<file path="src/rtl/regbank_arbiter_if.sv">
// regbank_arbiter_if
//   One requester channel of the register-bank arbiter.
//   Ports (signals):
//     req    requester -> arbiter  access request (level, held until gnt)
//     we     requester -> arbiter  1 = write, 0 = read
//     addr   requester -> arbiter  target register
//     wdata  requester -> arbiter  write data
//     gnt    arbiter -> requester  op is on the bank this cycle (1-cycle pulse)
//     done   arbiter -> requester  op complete (1-cycle pulse)
//     rdata  arbiter -> requester  last read result, held until next read
//   Modports: master = requester side, slave = arbiter side.
interface regbank_arbiter_if #(
    parameter int DATA_W = 8,
    parameter int ADDR_W = 4
);
    logic              req;
    logic              we;
    logic [ADDR_W-1:0] addr;
    logic [DATA_W-1:0] wdata;
    logic              gnt;
    logic              done;
    logic [DATA_W-1:0] rdata;

    modport master (
        output req, we, addr, wdata,
        input  gnt, done, rdata
    );

    modport slave (
        input  req, we, addr, wdata,
        output gnt, done, rdata
    );
endinterface

</file>
<file path="src/rtl/regbank_arbiter.sv">
// regbank_arbiter
//   Two-requester round-robin arbiter and access sequencer for a 16x8
//   register bank. Serialises one read or write at a time (IDLE -> ACCESS ->
//   RESP), captures read data per requester and pulses gnt/done.
//   Ports:
//     clk         rising-edge clock
//     rst         synchronous active-high reset
//     a, b        requester channels (regbank_arbiter_if.slave)
//     bank_rd     bank read enable
//     bank_wr     bank write enable (gated by rst combinationally)
//     bank_addr   bank address (holds op register)
//     bank_wdata  bank write data (holds op register)
//     bank_rdata  bank combinational read data
//   Parameters: DATA_W, ADDR_W, FAIR (1 = round-robin on contention, 0 = A wins)
module regbank_arbiter #(
    parameter int DATA_W = 8,
    parameter int ADDR_W = 4,
    parameter bit FAIR   = 1'b1
) (
    input  logic              clk,
    input  logic              rst,
    regbank_arbiter_if.slave  a,
    regbank_arbiter_if.slave  b,
    output logic              bank_rd,
    output logic              bank_wr,
    output logic [ADDR_W-1:0] bank_addr,
    output logic [DATA_W-1:0] bank_wdata,
    input  logic [DATA_W-1:0] bank_rdata
);

    typedef enum logic [1:0] {
        IDLE   = 2'd0,
        ACCESS = 2'd1,
        RESP   = 2'd2
    } state_t;

    state_t            state;
    state_t            next_state;
    logic              accept;
    logic              pick_b;

    logic              op_we;
    logic [ADDR_W-1:0] op_addr;
    logic [DATA_W-1:0] op_wdata;
    logic              owner_b;
    logic              last_b;
    logic [DATA_W-1:0] a_rdata_q;
    logic [DATA_W-1:0] b_rdata_q;

    // Next-state and output decode. Requests are only looked at in IDLE;
    // on contention FAIR picks whoever was not granted last.
    // bank_wr is masked by rst directly so a write caught by reset in ACCESS
    // never reaches the bank.
    always_comb begin
        next_state = state;
        accept     = 1'b0;
        pick_b     = 1'b0;
        a.gnt      = 1'b0;
        a.done     = 1'b0;
        b.gnt      = 1'b0;
        b.done     = 1'b0;
        bank_rd    = 1'b0;
        bank_wr    = 1'b0;
        bank_addr  = op_addr;
        bank_wdata = op_wdata;
        a.rdata    = a_rdata_q;
        b.rdata    = b_rdata_q;

        case (state)
            IDLE: begin
                if (a.req || b.req) begin
                    accept     = 1'b1;
                    next_state = ACCESS;
                    if (a.req && b.req) begin
                        pick_b = FAIR ? ~last_b : 1'b0;
                    end else begin
                        pick_b = b.req;
                    end
                end
            end
            ACCESS: begin
                next_state = RESP;
                a.gnt      = ~owner_b;
                b.gnt      = owner_b;
                bank_rd    = ~op_we;
                bank_wr    = op_we & ~rst;
            end
            RESP: begin
                next_state = IDLE;
                a.done     = ~owner_b;
                b.done     = owner_b;
            end
            default: begin
                next_state = IDLE;
            end
        endcase
    end

    // State, op registers, grant pointer and per-requester read data.
    // Read data is captured on the edge that leaves ACCESS, so it is valid
    // together with done in RESP.
    always_ff @(posedge clk) begin
        if (rst) begin
            state     <= IDLE;
            op_we     <= 1'b0;
            op_addr   <= '0;
            op_wdata  <= '0;
            owner_b   <= 1'b0;
            last_b    <= 1'b1;
            a_rdata_q <= '0;
            b_rdata_q <= '0;
        end else begin
            state <= next_state;
            if (accept) begin
                owner_b  <= pick_b;
                last_b   <= pick_b;
                op_we    <= pick_b ? b.we    : a.we;
                op_addr  <= pick_b ? b.addr  : a.addr;
                op_wdata <= pick_b ? b.wdata : a.wdata;
            end
            if (state == ACCESS && !op_we) begin
                if (owner_b) begin
                    b_rdata_q <= bank_rdata;
                end else begin
                    a_rdata_q <= bank_rdata;
                end
            end
        end
    end

endmodule
</file>
<file path="src/flat_wrapper.sv">
// flat-port wrapper written by rule: the top's interface ports become plain ports
module regbank_arbiter_flat 
#(
    parameter int DATA_W = 8,
    parameter int ADDR_W = 4,
    parameter bit FAIR   = 1'b1
)
  (clk, rst, bank_rd, bank_wr, bank_addr, bank_wdata, bank_rdata, a_req, a_we, a_addr, a_wdata, a_gnt, a_done, a_rdata, b_req, b_we, b_addr, b_wdata, b_gnt, b_done, b_rdata);
  regbank_arbiter_if #(.DATA_W(DATA_W), .ADDR_W(ADDR_W)) a_i ();
  regbank_arbiter_if #(.DATA_W(DATA_W), .ADDR_W(ADDR_W)) b_i ();
  input  logic clk;
  input  logic rst;
  output logic bank_rd;
  output logic bank_wr;
  output logic [ADDR_W-1:0] bank_addr;
  output logic [DATA_W-1:0] bank_wdata;
  input  logic [DATA_W-1:0] bank_rdata;
  input wire logic [$bits(a_i.req)-1:0] a_req;
  input wire logic [$bits(a_i.we)-1:0] a_we;
  input wire logic [$bits(a_i.addr)-1:0] a_addr;
  input wire logic [$bits(a_i.wdata)-1:0] a_wdata;
  output wire logic [$bits(a_i.gnt)-1:0] a_gnt;
  output wire logic [$bits(a_i.done)-1:0] a_done;
  output wire logic [$bits(a_i.rdata)-1:0] a_rdata;
  input wire logic [$bits(b_i.req)-1:0] b_req;
  input wire logic [$bits(b_i.we)-1:0] b_we;
  input wire logic [$bits(b_i.addr)-1:0] b_addr;
  input wire logic [$bits(b_i.wdata)-1:0] b_wdata;
  output wire logic [$bits(b_i.gnt)-1:0] b_gnt;
  output wire logic [$bits(b_i.done)-1:0] b_done;
  output wire logic [$bits(b_i.rdata)-1:0] b_rdata;
  assign a_i.req = a_req;
  assign a_i.we = a_we;
  assign a_i.addr = a_addr;
  assign a_i.wdata = a_wdata;
  assign a_gnt = a_i.gnt;
  assign a_done = a_i.done;
  assign a_rdata = a_i.rdata;
  assign b_i.req = b_req;
  assign b_i.we = b_we;
  assign b_i.addr = b_addr;
  assign b_i.wdata = b_wdata;
  assign b_gnt = b_i.gnt;
  assign b_done = b_i.done;
  assign b_rdata = b_i.rdata;
  regbank_arbiter #(.DATA_W(DATA_W), .ADDR_W(ADDR_W), .FAIR(FAIR)) u_core (.clk(clk), .rst(rst), .a(a_i), .b(b_i), .bank_rd(bank_rd), .bank_wr(bank_wr), .bank_addr(bank_addr), .bank_wdata(bank_wdata), .bank_rdata(bank_rdata));
endmodule
</file>
<file path="config.mk">
export PLATFORM = asap7
export DESIGN_NAME = regbank_arbiter_flat
export DESIGN_NICKNAME = d
export VERILOG_FILES = /design/src/rtl/regbank_arbiter_if.sv /design/src/rtl/regbank_arbiter.sv /design/src/flat_wrapper.sv
export SDC_FILE = /design/constraint.sdc
export NUM_CORES = 1
export LEC_CHECK = 0
export ABC_CLOCK_PERIOD_IN_PS = 440
export BUFFER_PORTS_ARGS = -buffer_cell BUFx2_ASAP7_75t_R
export CORE_AREA = 1 1 8.1 8.3
export CORNER = WC
export CTS_CLUSTER_DIAMETER = 20
export DETAILED_ROUTE_END_ITERATION = 10
export DIE_AREA = 0 0 9.1 9.3
export PLACE_DENSITY = 0.84
export SKIP_CTS_REPAIR_TIMING = 1
export SLEW_MARGIN = 15
export SYNTH_ARGS = -nofsm -noshare
export SYNTH_HDL_FRONTEND = slang
export SYNTH_SLANG_ARGS = --single-unit
</file>
<file path="constraint.sdc">
# times in ps, capacitances in fF
create_clock -name clk -period 440 [get_ports clk]
set_input_delay 66 -clock clk [delete_from_list [all_inputs] [get_ports clk]]
set_output_delay 66 -clock clk [all_outputs]
set_load 2 [all_outputs]
</file>
<file path="asap7_excerpts/config.mk">
# Excerpt of asap7/config.mk
# A value set with ?= is a default, which the design's own settings replace.
export DONT_USE_CELLS          = *x1p*_ASAP7* *xp*_ASAP7*
export DONT_USE_CELLS          += SDF* ICG*
export MIN_ROUTING_LAYER       ?= M2
export MIN_CLK_ROUTING_LAYER   ?= M4
export MAX_ROUTING_LAYER       ?= M7
</file>
<file path="asap7_excerpts/tech.lef">
# Excerpt of asap7/lef/asap7_tech_1x_201209.lef
LAYER M2
  TYPE ROUTING ;
  DIRECTION HORIZONTAL ;
  WIDTH 0.018 ;
  PITCH 0.045 0.036 ;
END M2
LAYER M3
  TYPE ROUTING ;
  DIRECTION VERTICAL ;
  PITCH 0.036 ;
  WIDTH 0.018 ;
END M3
LAYER M4
  TYPE ROUTING ;
  DIRECTION HORIZONTAL ;
  PITCH 0.048 ;
  WIDTH 0.024 ;
END M4
LAYER M5
  TYPE ROUTING ;
  DIRECTION VERTICAL ;
  PITCH 0.048 ;
  WIDTH 0.024 ;
END M5
LAYER M6
  TYPE ROUTING ;
  DIRECTION HORIZONTAL ;
  PITCH 0.064 ;
  WIDTH 0.032 ;
END M6
LAYER M7
  TYPE ROUTING ;
  DIRECTION VERTICAL ;
  PITCH 0.064 ;
  WIDTH 0.032 ;
  TYPE ROUTING ;
  DIRECTION VERTICAL ;
END M7
# Excerpt of asap7/lef/asap7sc7p5t_28_R_1x_220121a.lef
SITE asap7sc7p5t
  CLASS CORE ;
  SIZE 0.054 BY 0.270 ;
END asap7sc7p5t
</file>
<file path="asap7_excerpts/setRC.tcl">
# Excerpt of asap7/setRC.tcl
# kohm/um and fF/um, for estimates until the routed wires are extracted.
set_layer_rc -layer M2 -resistance 4.62311E-02 -capacitance 1.84542E-01
set_layer_rc -layer M3 -resistance 3.63251E-02 -capacitance 1.53955E-01
set_layer_rc -layer M4 -resistance 2.03083E-02 -capacitance 1.89434E-01
set_layer_rc -layer M5 -resistance 1.93005E-02 -capacitance 1.71593E-01
set_layer_rc -layer M6 -resistance 1.18619E-02 -capacitance 1.76146E-01
set_layer_rc -layer M7 -resistance 1.25311E-02 -capacitance 1.47030E-01
set_wire_rc -signal -resistance 3.23151E-02 -capacitance 1.73323E-01
set_wire_rc -clock -resistance 5.13971E-02 -capacitance 1.44549E-01
</file>
<file path="asap7_excerpts/cells.lib">
/* Parts of the Liberty data used for synthesis and timing (excerpt, values as in the source).
   Cells: for some kinds of gate, the type with the most total area after synthesis (run 1). Some
   cells of the worst setup path after layout (run 1) are included. Some of that path's arcs have
   their delay table, with only the index points near the path's slews and loads. Units and nominal
   conditions, the same in each file, are given once. Everything else is left out. */
/* asap7/lib/NLDM/asap7sc7p5t_INVBUF_RVT_SS_nldm_220122.lib.gz */
library (asap7sc7p5t_INVBUF_RVT_SS_nldm_211120) {
  delay_model : table_lookup;
  capacitive_load_unit (1,ff);
  leakage_power_unit : "1pW";
  time_unit : "1ps";
  voltage_unit : "1V";
  input_threshold_pct_fall : 50;
  input_threshold_pct_rise : 50;
  nom_temperature : 100;
  nom_voltage : 0.63;
  output_threshold_pct_fall : 50;
  output_threshold_pct_rise : 50;
  slew_lower_threshold_pct_fall : 10;
  slew_lower_threshold_pct_rise : 10;
  slew_upper_threshold_pct_fall : 90;
  slew_upper_threshold_pct_rise : 90;
  operating_conditions (PVT_0P63V_100C) {
    process : 1;
    temperature : 100;
    voltage : 0.63;
  }
  lu_table_template (delay_template_7x7_x1) {
    variable_1 : input_net_transition;
    variable_2 : total_output_net_capacitance;
  }
  cell (BUFx2_ASAP7_75t_R) {
    area : 0.0729;
    pin (Y) {
      direction : output;
      function : "A";
      timing () {
        related_pin : "A";
        timing_sense : positive_unate;
        timing_type : combinational;
        cell_rise (delay_template_7x7_x1) {
          index_1 ("5, 10, 20");
          index_2 ("1.44, 2.88, 5.76");
          values ( \
            "24.4071, 29.7048, 39.3654", \
            "26.3042, 31.6256, 41.1868", \
            "29.897, 35.1704, 44.8399" \
          );
        }
      }
    }
    pin (A) {
      direction : input;
      capacitance : 0.5065;
    }
  }
  cell (BUFx3_ASAP7_75t_R) {
    area : 0.08748;
    leakage_power () {
      value : 2828.85;
    }
    pin (Y) {
      direction : output;
      function : "A";
    }
    pin (A) {
      direction : input;
      capacitance : 0.587707;
    }
  }
  cell (INVx1_ASAP7_75t_R) {
    area : 0.04374;
    pin (Y) {
      direction : output;
      function : "!A";
      timing () {
        related_pin : "A";
        timing_sense : negative_unate;
        timing_type : combinational;
        cell_rise (delay_template_7x7_x1) {
          index_1 ("10, 20, 40, 80");
          index_2 ("0.72, 1.44, 2.88");
          values ( \
            "11.7055, 16.4251, 25.6911", \
            "15.21, 20.0288, 29.3156", \
            "20.1677, 26.8262, 36.9058", \
            "26.7299, 36.0015, 49.924" \
          );
        }
      }
    }
    pin (A) {
      direction : input;
      capacitance : 0.578766;
    }
  }
}
/* asap7/lib/NLDM/asap7sc7p5t_OA_RVT_SS_nldm_211120.lib.gz */
library (asap7sc7p5t_OA_RVT_SS_nldm_211120) {
  cell (OA211x2_ASAP7_75t_R) {
    area : 0.11664;
    leakage_power () {
      value : 2244.72;
    }
    pin (Y) {
      direction : output;
      function : "(A1 * B * C) + (A2 * B * C)";
    }
    pin (A1) {
      direction : input;
      capacitance : 0.452518;
    }
    pin (A2) {
      direction : input;
      capacitance : 0.481403;
    }
    pin (B) {
      direction : input;
      capacitance : 0.364942;
    }
    pin (C) {
      direction : input;
      capacitance : 0.375156;
    }
  }
}
/* asap7/lib/NLDM/asap7sc7p5t_SEQ_RVT_SS_nldm_220123.lib */
library (asap7sc7p5t_SEQ_RVT_SS_nldm_220123) {
  lu_table_template (delay_template_7x7) {
    variable_1 : input_net_transition;
    variable_2 : total_output_net_capacitance;
  }
  cell (DFFHQNx1_ASAP7_75t_R) {
    area : 0.2916;
    leakage_power () {
      value : 3148.24;
    }
    pin (QN) {
      direction : output;
      function : "IQN";
      timing () {
        related_pin : "CLK";
        timing_sense : non_unate;
        timing_type : rising_edge;
        cell_fall (delay_template_7x7) {
          index_1 ("20, 40, 80, 160");
          index_2 ("2.88, 5.76");
          values ( \
            "95.7604, 114.813", \
            "102.591, 121.647", \
            "113.216, 132.27", \
            "128.135, 147.19" \
          );
        }
      }
    }
    pin (CLK) {
      direction : input;
      capacitance : 0.446638;
    }
    pin (D) {
      direction : input;
      capacitance : 0.524726;
    }
    ff (IQN,IQNN) {
      clocked_on : "CLK";
      next_state : "!D";
    }
  }
}
/* asap7/lib/NLDM/asap7sc7p5t_SIMPLE_RVT_SS_nldm_211120.lib.gz */
library (asap7sc7p5t_SIMPLE_RVT_SS_nldm_211120) {
  lu_table_template (delay_template_7x7_x1) {
    variable_1 : input_net_transition;
    variable_2 : total_output_net_capacitance;
  }
  cell (NAND2x1_ASAP7_75t_R) {
    area : 0.08748;
    pin (Y) {
      direction : output;
      function : "(!A) + (!B)";
      timing () {
        related_pin : "B";
        timing_sense : negative_unate;
        timing_type : combinational;
        cell_fall (delay_template_7x7_x1) {
          index_1 ("20, 40, 80");
          index_2 ("0.72, 1.44, 2.88");
          values ( \
            "13.6523, 17.3212, 23.6727", \
            "17.6222, 22.6604, 30.5918", \
            "22.5577, 29.4689, 40.4363" \
          );
        }
      }
    }
    pin (A) {
      direction : input;
      capacitance : 0.924899;
    }
    pin (B) {
      direction : input;
      capacitance : 0.924444;
    }
  }
  cell (OR2x2_ASAP7_75t_R) {
    area : 0.08748;
    leakage_power () {
      value : 1874.86;
    }
    pin (Y) {
      direction : output;
      function : "(A) + (B)";
    }
    pin (A) {
      direction : input;
      capacitance : 0.473034;
    }
    pin (B) {
      direction : input;
      capacitance : 0.486821;
    }
  }
}
</file>
======== Word level (Yosys, flattened, before mapping) ========
Index checks and enable logic that the tools add are counted.
cells by class
  equality and inequality tests ........... 3
  mux-type cells .......................... 16
  bitwise logic cells ..................... 5
  reductions and logical operators ........ 7
operators by type and width
  cell                number
  $mux 1              12
  $mux 8              1
  $mux 4              1
  $not 1->1           4
  $pmux 2 s2          1
  $reduce_and 2->1    2
  $eq 2x1->1 const B  1
  $eq 2x2->1 const B  1
  $logic_and 1x1->1   2
  $logic_not 2->1     1
  $mux 2              1
  $ne 2x1->1 const B  1
  $and 1x1->1         1
  $logic_not 1->1     1
  $logic_or 1x1->1    1
word-level totals
  register bits after elaboration ......... 33
  bits of input ports ..................... 38
  output and inout bits ................... 34
  logic and storage cells ................. 39

======== Depth between registers and ports, before layout ========
Gate-level depths: netlist (run 1).
  word-level depth ........................ 5
  gate-level depth with buffers ........... 7
  mapped depth without buffers ............ 4

======== Worst setup path after synthesis (run 1) ========
Ideal clock, no wire load.
  kind .................................... reg-to-reg
  from .................................... reg u_core.state[1]
  to ...................................... reg u_core.a_rdata_q[5], in the netlist u_core.a.rdata[5]
  arrival ................................. 339.4 ps
  data required time ...................... 413.2 ps
  slack ................................... 73.8 ps
  stages on the path, launching flop included .. 8
  period minus slack after synthesis ...... 366.2 ps
  cells stage by stage .................... DFFHQNx1 -> INVx1 -> OR4x2 -> BUFx6f -> BUFx6f -> NAND2x1 -> OA211x2 -> BUFx6f
on the way
  cells in the longest elaborated chain, start to end .. 3
RTL lines
  element                            line                    RTL
  start: declaration                 regbank_arbiter.sv:37   state_t state;
  start signal: assignment           regbank_arbiter.sv:113  state <= next_state;
  $eq 2x1->1                         regbank_arbiter.sv:121  if (state == ACCESS && !op_we) begin
  $logic_and 1x1->1                  regbank_arbiter.sv:121
  $reduce_and 2->1 (no source line)  n/a
  end signal: assignment             regbank_arbiter.sv:125  a_rdata_q <= bank_rdata;
  end: declaration                   regbank_arbiter.sv:47   logic [DATA_W-1:0] a_rdata_q;
Every way passes these cells.
A chain may end at the register's enable or synchronous reset.

======== Worst setup path in the final report (run 1) ========
  from .................................... reg u_core.state[0]
  to ...................................... out bank_wr
on the way
  cells in the longest elaborated chain, start to end .. 2
RTL lines
  element           line                   RTL
  $eq 2x1->1        regbank_arbiter.sv:69  case (state)
  $mux 1            regbank_arbiter.sv:69
  end: declaration  flat_wrapper.sv:14     output logic bank_wr;
Every way passes these cells.

======== Use of the excerpt's cells after synthesis (run 1) ========
cells by type
  library cell      number  area (um^2)
  DFFHQNx1          33      9.623
  OR2x2             26      2.274
  OA211x2           17      1.983
  BUFx3             21      1.837
  INVx1             35      1.531
  NAND2x1           17      1.487
  BUFx2             10      0.729
  other types (11)  38      4.374
  total             197     23.838

======== Worst setup path after layout (run 1), arc by arc ========
Extracted parasitics: loads include the wires, and delays are computed at the effective capacitance, not at the whole load.
launch
  kind .................................... reg-to-output
  clock arrival at the launching flip-flop .. 74.2 ps
arcs
  library cell  timing arc  edge in and out  input wire delay (ps)  input slew (ps)  fanout  load (fF)  cell delay (ps)
  DFFHQNx1      CLK->QN     rise->fall       0.0                    44.0             6       3.61       108.3
  INVx1         A->Y        fall->rise       0.2                    63.1             4       2.34       39.8
  AND3x1        B->Y        rise->rise       0.1                    49.7             2       1.78       52.2
  NAND2x1       B->Y        rise->fall       0.3                    36.3             1       0.68       16.6
  INVx1         A->Y        fall->rise       0.1                    17.4             1       0.54       13.1
  BUFx2         A->Y        rise->rise       0.0                    13.6             1       2.23       30.4
end of the path
  arrival ................................. 335.4 ps
  data required time ...................... 374.0 ps
  slack ................................... 38.6 ps

==> flow_summary.toml, run 1 <==
[sta]
finalMaxSlewViolations = 0
tightest_slew_ps = 143
setup_tns_ps = 0
relSlewSlack_pct = 55.4
clock_skew_ps = 5.68
hold_viol = 0
whs_ps = 36.2
rsz0062_at_grt = "no"
timing.final.crit_share_pct = 91.2
finalSetupViolations = 0
period_needed_ps = 401
fmax_ghz = 2.49

[cells_and_area]
fin_util_pct = 55.0
drive_gt1_share_pct = 54.0
final_common_cell = "BUFx2"
layout.nets = 275
n_antenna_cell = 0
fill_cells = 295
final_area_um2 = 27.3
syn2layout_area_growth_pct = 14.7
layoutNonFillerInstCount = 289
layout_common_cells = "BUFx2, INVx1, DFFHQNx1"

[setup_path]
critPathMaxFanout = 6
cp.required_ps = 374
startpoint_type = "flip-flop"
worst_ep_arrival_time_ps = 335
max_stage_delay_ps = 108
cpMostUsedCell = "INVx1"
crit_path_top_delay_cell = "DFFHQNx1"
end_kind = "output port"
critPathKind = "flip-flop to output port"
crit_chain = "INVx1 > AND3x1 > NAND2x1 > INVx1 > BUFx2"

[floorplanning]
dieArea_um2 = 84.6
rows = 26
core_area_um2 = 49.7
die-width_um = 9.10
die_h_um = 9.30
start_util_pct = 48.0
ios = 72

[yosys]
synth.net_count = 235
synthCells = 197
synthesis.area_um2 = 23.8
yosysSeqAreaShare_pct = 40.4
ys_seq_elements = 33
avgSynthCellArea_um2 = 0.121
synth_ff_type = "DFFHQNx1"
async_flop_share_pct = 0
ys_warn_count = 1
synth_cell_types = 18

[global_route]
grt_pass1_vias = 1570
grt_start_max_net_pins = 17
track_usage_pct = 6.36
grt_pass1_wl_um = 671
overflow = 0

[routing]
antenna_left = 0
dr_total_vias = 1590
wl_m3_um = 173
wl_m4_um = 79
viasPerCell = 5.50
wl_m2_um = 146
wirelength_um = 421
drt_iter0_drc = 13
dr.pass1.iters = 3
wl_per_cell_um = 1.46
route.detailed.drc = 0

[clock_network]
cts.clk_slew.worst_paths_ps = 44
htree_levels = 2
clock_path_buffers = 2
insertion_delay_ps = 74
cts_made_buffers = 5
root_buffer = "BUFx2"
clkSinkCount = 33
cts_tree = "done"

[flow_run]
timing.max_cap.violations = 0

[outcome]
outcome = "complete, no violations"

[place]
gp_congestion = 0.512
hpwl_um = 333
io_buffer_count = 71
dp_cells = 282
placed_area_um2 = 26.8

[power_and_ir_drop]
power_density_nw_per_um2 = 5620
ir_worst_vdd_mv = 1.16
leakage_uw = 0.339

[worst_hold_path]
hold_path_class = "primary input to flip-flop"
## worst max-delay path: cells and delay by family, from the launching register on
family	cells	cell delay, ps
buffers and inverters	3	83
DFF	1	108
and+or+nand+nor	2	69
## worst paths after layout
path,slack (ps),cells past startpoint,to,start
hold / removal,36,2,u_core.last_b,rst
setup / recovery,39,5,bank_wr,u_core.state[0]
setup reg to reg,86,4,u_core.a.rdata[4],u_core.state[1]
hold reg to reg,94,2,u_core.bank_addr[3],u_core.bank_addr[3]
## metrics by stage
| stage | setup WS [ps] | total power, uW |
|---|---|---|
| 5_1_grt | 23.1 | 159 |
| 3_3_place_gp | 101 | 121 |
| 4_1_cts | 37.3 | 155 |
| 3_5_place_dp | 94.1 | 122 |
| 2_1_floorplan | 73.8 | 118 |
| 6_report | 38.6 | 154 |
## routing by layer
layer / vias to the layer above / global-route usage (%) / share of wire, %
M1: 682 / - / -
M2: 777 / 11.6 / 35
M3: 103 / 10.9 / 41
M4: 28 / 6.79 / 19
M5: 0 / 2.55 / 5.2
M6: 0 / 0 / 0
M7: - / 0 / 0
## synth_stat cells (2+ instances only)
cell / count / share of area, %
DFFHQNx1: 33 / 40
AND3x1: 6 / 2.2
OR4x2: 2 / 0.98
OR2x2: 26 / 9.5
BUFx3: 21 / 7.7
NAND2x1: 17 / 6.2
OA211x2: 17 / 8.3
AO32x1: 13 / 6.4
OA21x2: 2 / 0.86
AND2x2: 2 / 0.73
BUFx2: 10 / 3.1
INVx1: 35 / 6.4
NOR2x1: 3 / 1.1
BUFx6f: 6 / 3.7
## layout make-up
class / instances / area [um^2] / share of cell area, %
inverter: 35 / 1.53 / 5.60
multi-input combinational: 90 / 8.86 / 32.4
tap: 52 / 1.52 / 5.55
clock buffer: 7 / 0.554 / 2.03
timing repair buffer: 72 / 5.25 / 19.2
sequential: 33 / 9.62 / 35.2
## sequential cells by signal (all words and copies together) (netlist names)
register,count
u_core.bank_addr,4
u_core.last_b,1
u_core.state,2
u_core.bank_wdata,8
u_core.op_we,1
u_core.b.rdata,8
u_core.owner_b,1
u_core.a.rdata,8
## cells by family (layout without fill, tap and decap cells)
kind of cell	after synthesis	count (layout)	synth area share (%)
AOI/OAI and AO/OA	33	33	16.0
buffers and inverters	74	114	22.4
DFF	33	33	40.4
and+or+nand+nor	57	57	21.2
## power by group
group | leakage, uW | total (uW) | switching, uW | internal, uW
logic | 0.242 | 36.7 | 17.0 | 19.5
clock network | 0.00754 | 35.2 | 21.2 | 14.0
registers | 0.0893 | 81.8 | 3.34 | 78.4
(Power assumes the default switching activity.)
==> run 2, diff against run 1 <==
--- a/config.mk
+++ b/config.mk
@@ -12,7 +12,7 @@
 export CTS_CLUSTER_DIAMETER = 20
 export DETAILED_ROUTE_END_ITERATION = 10
 export DIE_AREA = 0 0 9.1 9.3
-export PLACE_DENSITY = 0.84
+export PLACE_DENSITY_LB_ADDON = 0.15
 export SKIP_CTS_REPAIR_TIMING = 1
 export SLEW_MARGIN = 15
 export SYNTH_ARGS = -nofsm -noshare
==> flow_summary.toml, run 2 (synthesis gave the netlist of run 1 again) <==
[setup_path]
end_kind = "output port"
rrSetupSlack_ps = 85
crit_path_top_delay_cell = "DFFHQNx1"
cp.depth = 5
cpMostUsedCell = "INVx1"
reg2reg_to = "u_core.b.rdata[4]"
cp.required_ps = 374
critPathKind = "flip-flop to output port"
crit_chain = "INVx1 > AND3x1 > NAND2x1 > INVx1 > BUFx2"
critPathMaxFanout = 6
max_stage_delay_ps = 110
timing.rr.start = "u_core.state[1]"
rr_worst_depth = 4
critPathTopFamily = "flip-flops"
crit_end = "bank_wr"
worst_ep_arrival_time_ps = 337
critPathBufInv = 3
startpoint_type = "flip-flop"
setup.worst_path.start = "u_core.state[0]"

[cells_and_area]
n_antenna_cell = 0
final_common_cell = "BUFx2"
fill_cells = 300
drive_gt1_share_pct = 54.2
seq_area_um2 = 9.62
layout_common_cells = "BUFx2, INVx1, DFFHQNx1"
syn2layout_area_growth_pct = 15.9
layout.nets = 275
multiInputGateArea_um2 = 8.86
layoutNonFillerInstCount = 290

[sta]
finalSetupViolations = 0
clock_skew_ps = 6.91
setup_ws_ps = 37.4
relSlewSlack_pct = 57.0
hold_viol = 0
finalMaxSlewViolations = 0
timing.final.crit_share_pct = 91.5
fmax_ghz = 2.48
setup_tns_ps = 0
whs_ps = 32.6
period_needed_ps = 403
tightest_slew_ps = 138
rsz0062_at_grt = "no"

[routing]
route.detailed.drc = 0
drt_iter0_drc = 25
wirelength_um = 427
wl_per_cell_um = 1.47
wl_m2_um = 158
dr_total_vias = 1602
viasPerCell = 5.52
dr.pass1.iters = 4
antenna_left = 0
wl_m4_um = 57
wl_m3_um = 171

[power_and_ir_drop]
leakage_uw = 0.346
power_density_nw_per_um2 = 6040
ir_worst_vdd_mv = 1.49

[floorplanning]
dieArea_um2 = 84.6
start_util_pct = 48.0
die_h_um = 9.30
core_area_um2 = 49.7
ios = 72
rows = 26
die-width_um = 9.10

[clock_network]
clock_path_buffers = 2
clkSinkCount = 33
cts_made_buffers = 5
htree_levels = 2
cts.clk_slew.worst_paths_ps = 48
root_buffer = "BUFx2"
insertion_delay_ps = 75
cts_tree = "done"

[outcome]
outcome = "complete, no violations"

[worst_hold_path]
hold_path_class = "primary input to flip-flop"
hold_path_depth = 2

[global_route]
overflow = 0
grt_start_max_net_pins = 17
grt_pass1_vias = 1706
grt_pass1_wl_um = 689
track_usage_pct = 6.48

[flow_run]
timing.max_cap.violations = 0

[place]
dp_slack_ps = 92.8
dp_cells = 282
hpwl_um = 326
gp_congestion = 0.510
io_buffer_count = 71
==> run 2: power breakdown <==
group	leakage, uW	internal [uW]	switching, uW
combinational	0.242	19.5	16.9
sequential	0.0893	78.4	3.33
clock	0.0141	25.6	22.7
==> run 2: layer usage <==
metal	vias to the layer above	track usage, %	part of all wire (%)
M5	2	4.25	9.1
M6	0	0	0
M4	49	4.28	13
M1	683	-	-
M3	112	11.0	40
M7	-	0	0
M2	756	12.8	37
==> run 2: per-stage QoR <==
step           utilization, %  power [uW]  cell area, um^2
5_1_grt                  55.6         172             27.6
4_1_cts                  55.6         168             27.6
3_5_place_dp             53.9         122             26.8
6_report                 55.6         167             27.6
2_1_floorplan               -         118             23.8
3_3_place_gp             53.9         122             26.8
==> run 2: worst register-to-register path, stage delays in order, from the launching register on <==
cell      delay (ps)
DFFHQNx1         108
INVx1             37
OR4x2            114
NAND2x1           33
OA211x2           43
==> run 2: worst min-delay path by stage <==
stage / startpoint / end / slack, ps
2_1_floorplan: rst / u_core.last_b / 89
3_3_place_gp: u_core.bank_wdata[3] / u_core.bank_wdata[3] / 94
3_5_place_dp: u_core.bank_wdata[5] / u_core.bank_wdata[5] / 95
4_1_cts: rst / u_core.last_b / 30
5_1_grt: rst / u_core.last_b / 25
6_report: rst / u_core.last_b / 33
==> run 2: area by class of cell <==
| class | count | share of cell area, % |
|---|---|---|
| Sequential cell | 33 | 34.8 |
| Multi-Input combinational cell | 90 | 32.1 |
| Timing Repair Buffer | 72 | 19.0 |
| Inverter | 35 | 5.54 |
| Tap cell | 52 | 5.49 |
| Clock buffer | 8 | 3.06 |
==> run 3, diff against run 2 <==
--- a/config.mk
+++ b/config.mk
@@ -13,6 +13,7 @@
 export DETAILED_ROUTE_END_ITERATION = 10
 export DIE_AREA = 0 0 9.1 9.3
 export PLACE_DENSITY_LB_ADDON = 0.15
+export RECOVER_POWER = 100
 export SKIP_CTS_REPAIR_TIMING = 1
 export SLEW_MARGIN = 15
 export SYNTH_ARGS = -nofsm -noshare
==> flow_summary.toml, run 3 (synthesis gave the netlist of run 1 again) <==
[routing]
dr_total_vias = 1606
drt_iter0_drc = 22
wl_m3_um = 170
wl_per_cell_um = 1.47
wl_m4_um = 57
dr.pass1.iters = 4
route.detailed.drc = 0
wirelength_um = 426
viasPerCell = 5.54
wl_m2_um = 157
antenna_left = 0

[sta]
finalMaxSlewViolations = 0
hold_viol = 0
timing.final.crit_share_pct = 91.4
tightest_slew_ps = 205
rsz0062_at_grt = "no"
period_needed_ps = 402
fmax_ghz = 2.49
relSlewSlack_pct = 36.1
setup_tns_ps = 0
clock_skew_ps = 6.91
finalSetupViolations = 0

[cells_and_area]
syn2layout_area_growth_pct = 15.8
fin_util_pct = 55.6
fill_cells = 300
drive_gt1_share_pct = 53.4
final_common_cell = "BUFx2"
layout.nets = 275
n_antenna_cell = 0
layout_common_cells = "BUFx2, INVx1, DFFHQNx1"

[floorplanning]
start_util_pct = 48.0
dieArea_um2 = 84.6
die-width_um = 9.10
ios = 72
core_area_um2 = 49.7
rows = 26
die_h_um = 9.30

[global_route]
grt_pass1_vias = 1706
overflow = 0
grt_pass1_wl_um = 689
track_usage_pct = 6.48
grt_start_max_net_pins = 17

[setup_path]
cp.required_ps = 374
end_kind = "output port"
startpoint_type = "flip-flop"
critPathKind = "flip-flop to output port"
critPathMaxFanout = 6
worst_ep_arrival_time_ps = 336
rrSetupSlack_ps = 60

[clock_network]
clkSinkCount = 33
clock_path_buffers = 2
cts_tree = "done"
cts.clk_slew.worst_paths_ps = 48
insertion_delay_ps = 75
cts_made_buffers = 5
htree_levels = 2
root_buffer = "BUFx2"

[place]
gp_congestion = 0.510
hpwl_um = 326
io_buffer_count = 71

[outcome]
outcome = "complete, no violations"

[power_and_ir_drop]
leakage_uw = 0.345
ir_worst_vdd_mv = 1.49
power_density_nw_per_um2 = 6050

[worst_hold_path]
hold_path_class = "primary input to flip-flop"

[flow_run]
timing.max_cap.violations = 0
run 3: cell types whose count changed in the layout (fill, tap and decap cells not counted):
cell	delta
OR4x2	-2
OR4x1	+2
run 3: report_power, final:
part / switching (uW) / leakage [uW] / internal [uW] / total [uW]
Clock: 22.7 / 0.0141 / 25.6 / 48.4
Sequential: 3.32 / 0.0893 / 78.4 / 81.8
Combinational: 16.9 / 0.242 / 19.5 / 36.7
run 3: path summary, 6_finish.rpt:
path                              from              endpoint  depth (start not counted)
setup / recovery       u_core.state[0]               bank_wr                          5
hold / removal                     rst         u_core.last_b                          2
setup reg to reg       u_core.state[1]     u_core.a.rdata[4]                          4
hold reg to reg   u_core.bank_wdata[4]  u_core.bank_wdata[4]                          2
run 3: routing by layer:
| layer | up-vias | share of wire [%] | track usage (%) |
|---|---|---|---|
| M4 | 49 | 13 | 4.28 |
| M3 | 114 | 40 | 11.0 |
| M6 | 0 | 0 | 0 |
| M7 | - | 0 | 0 |
| M5 | 2 | 9.2 | 4.25 |
| M2 | 758 | 37 | 12.8 |
| M1 | 683 | - | - |
run 3: final cells by class:
| type | instances | area [um^2] | area share (%) |
|---|---|---|---|
| sequential | 33 | 9.62 | 34.9 |
| multi-input combinational | 90 | 8.84 | 32.0 |
| timing repair buffer | 72 | 5.25 | 19.0 |
| inverter | 35 | 1.53 | 5.55 |
| tap | 52 | 1.52 | 5.49 |
| clock buffer | 8 | 0.846 | 3.06 |
run 3: worst max-delay path, stage by stage, from the launching register on:
cell      delay [ps]
DFFHQNx1         110
INVx1             39
AND3x1            52
NAND2x1           16
INVx1             13
BUFx2             31
run 3: through the flow:
stage | setup WS, ps | std cells | area [um^2] | hold WS (ps) | power [uW]
2_1_floorplan | 73.8 | 197 | 23.8 | 89.3 | 118
3_3_place_gp | 98.6 | 282 | 26.8 | 94.3 | 122
3_5_place_dp | 92.8 | 282 | 26.8 | 94.7 | 122
4_1_cts | 33.1 | 290 | 27.6 | 29.6 | 168
5_1_grt | 14.8 | 290 | 27.6 | 25.2 | 172
6_report | 38.0 | 290 | 27.6 | 32.4 | 167
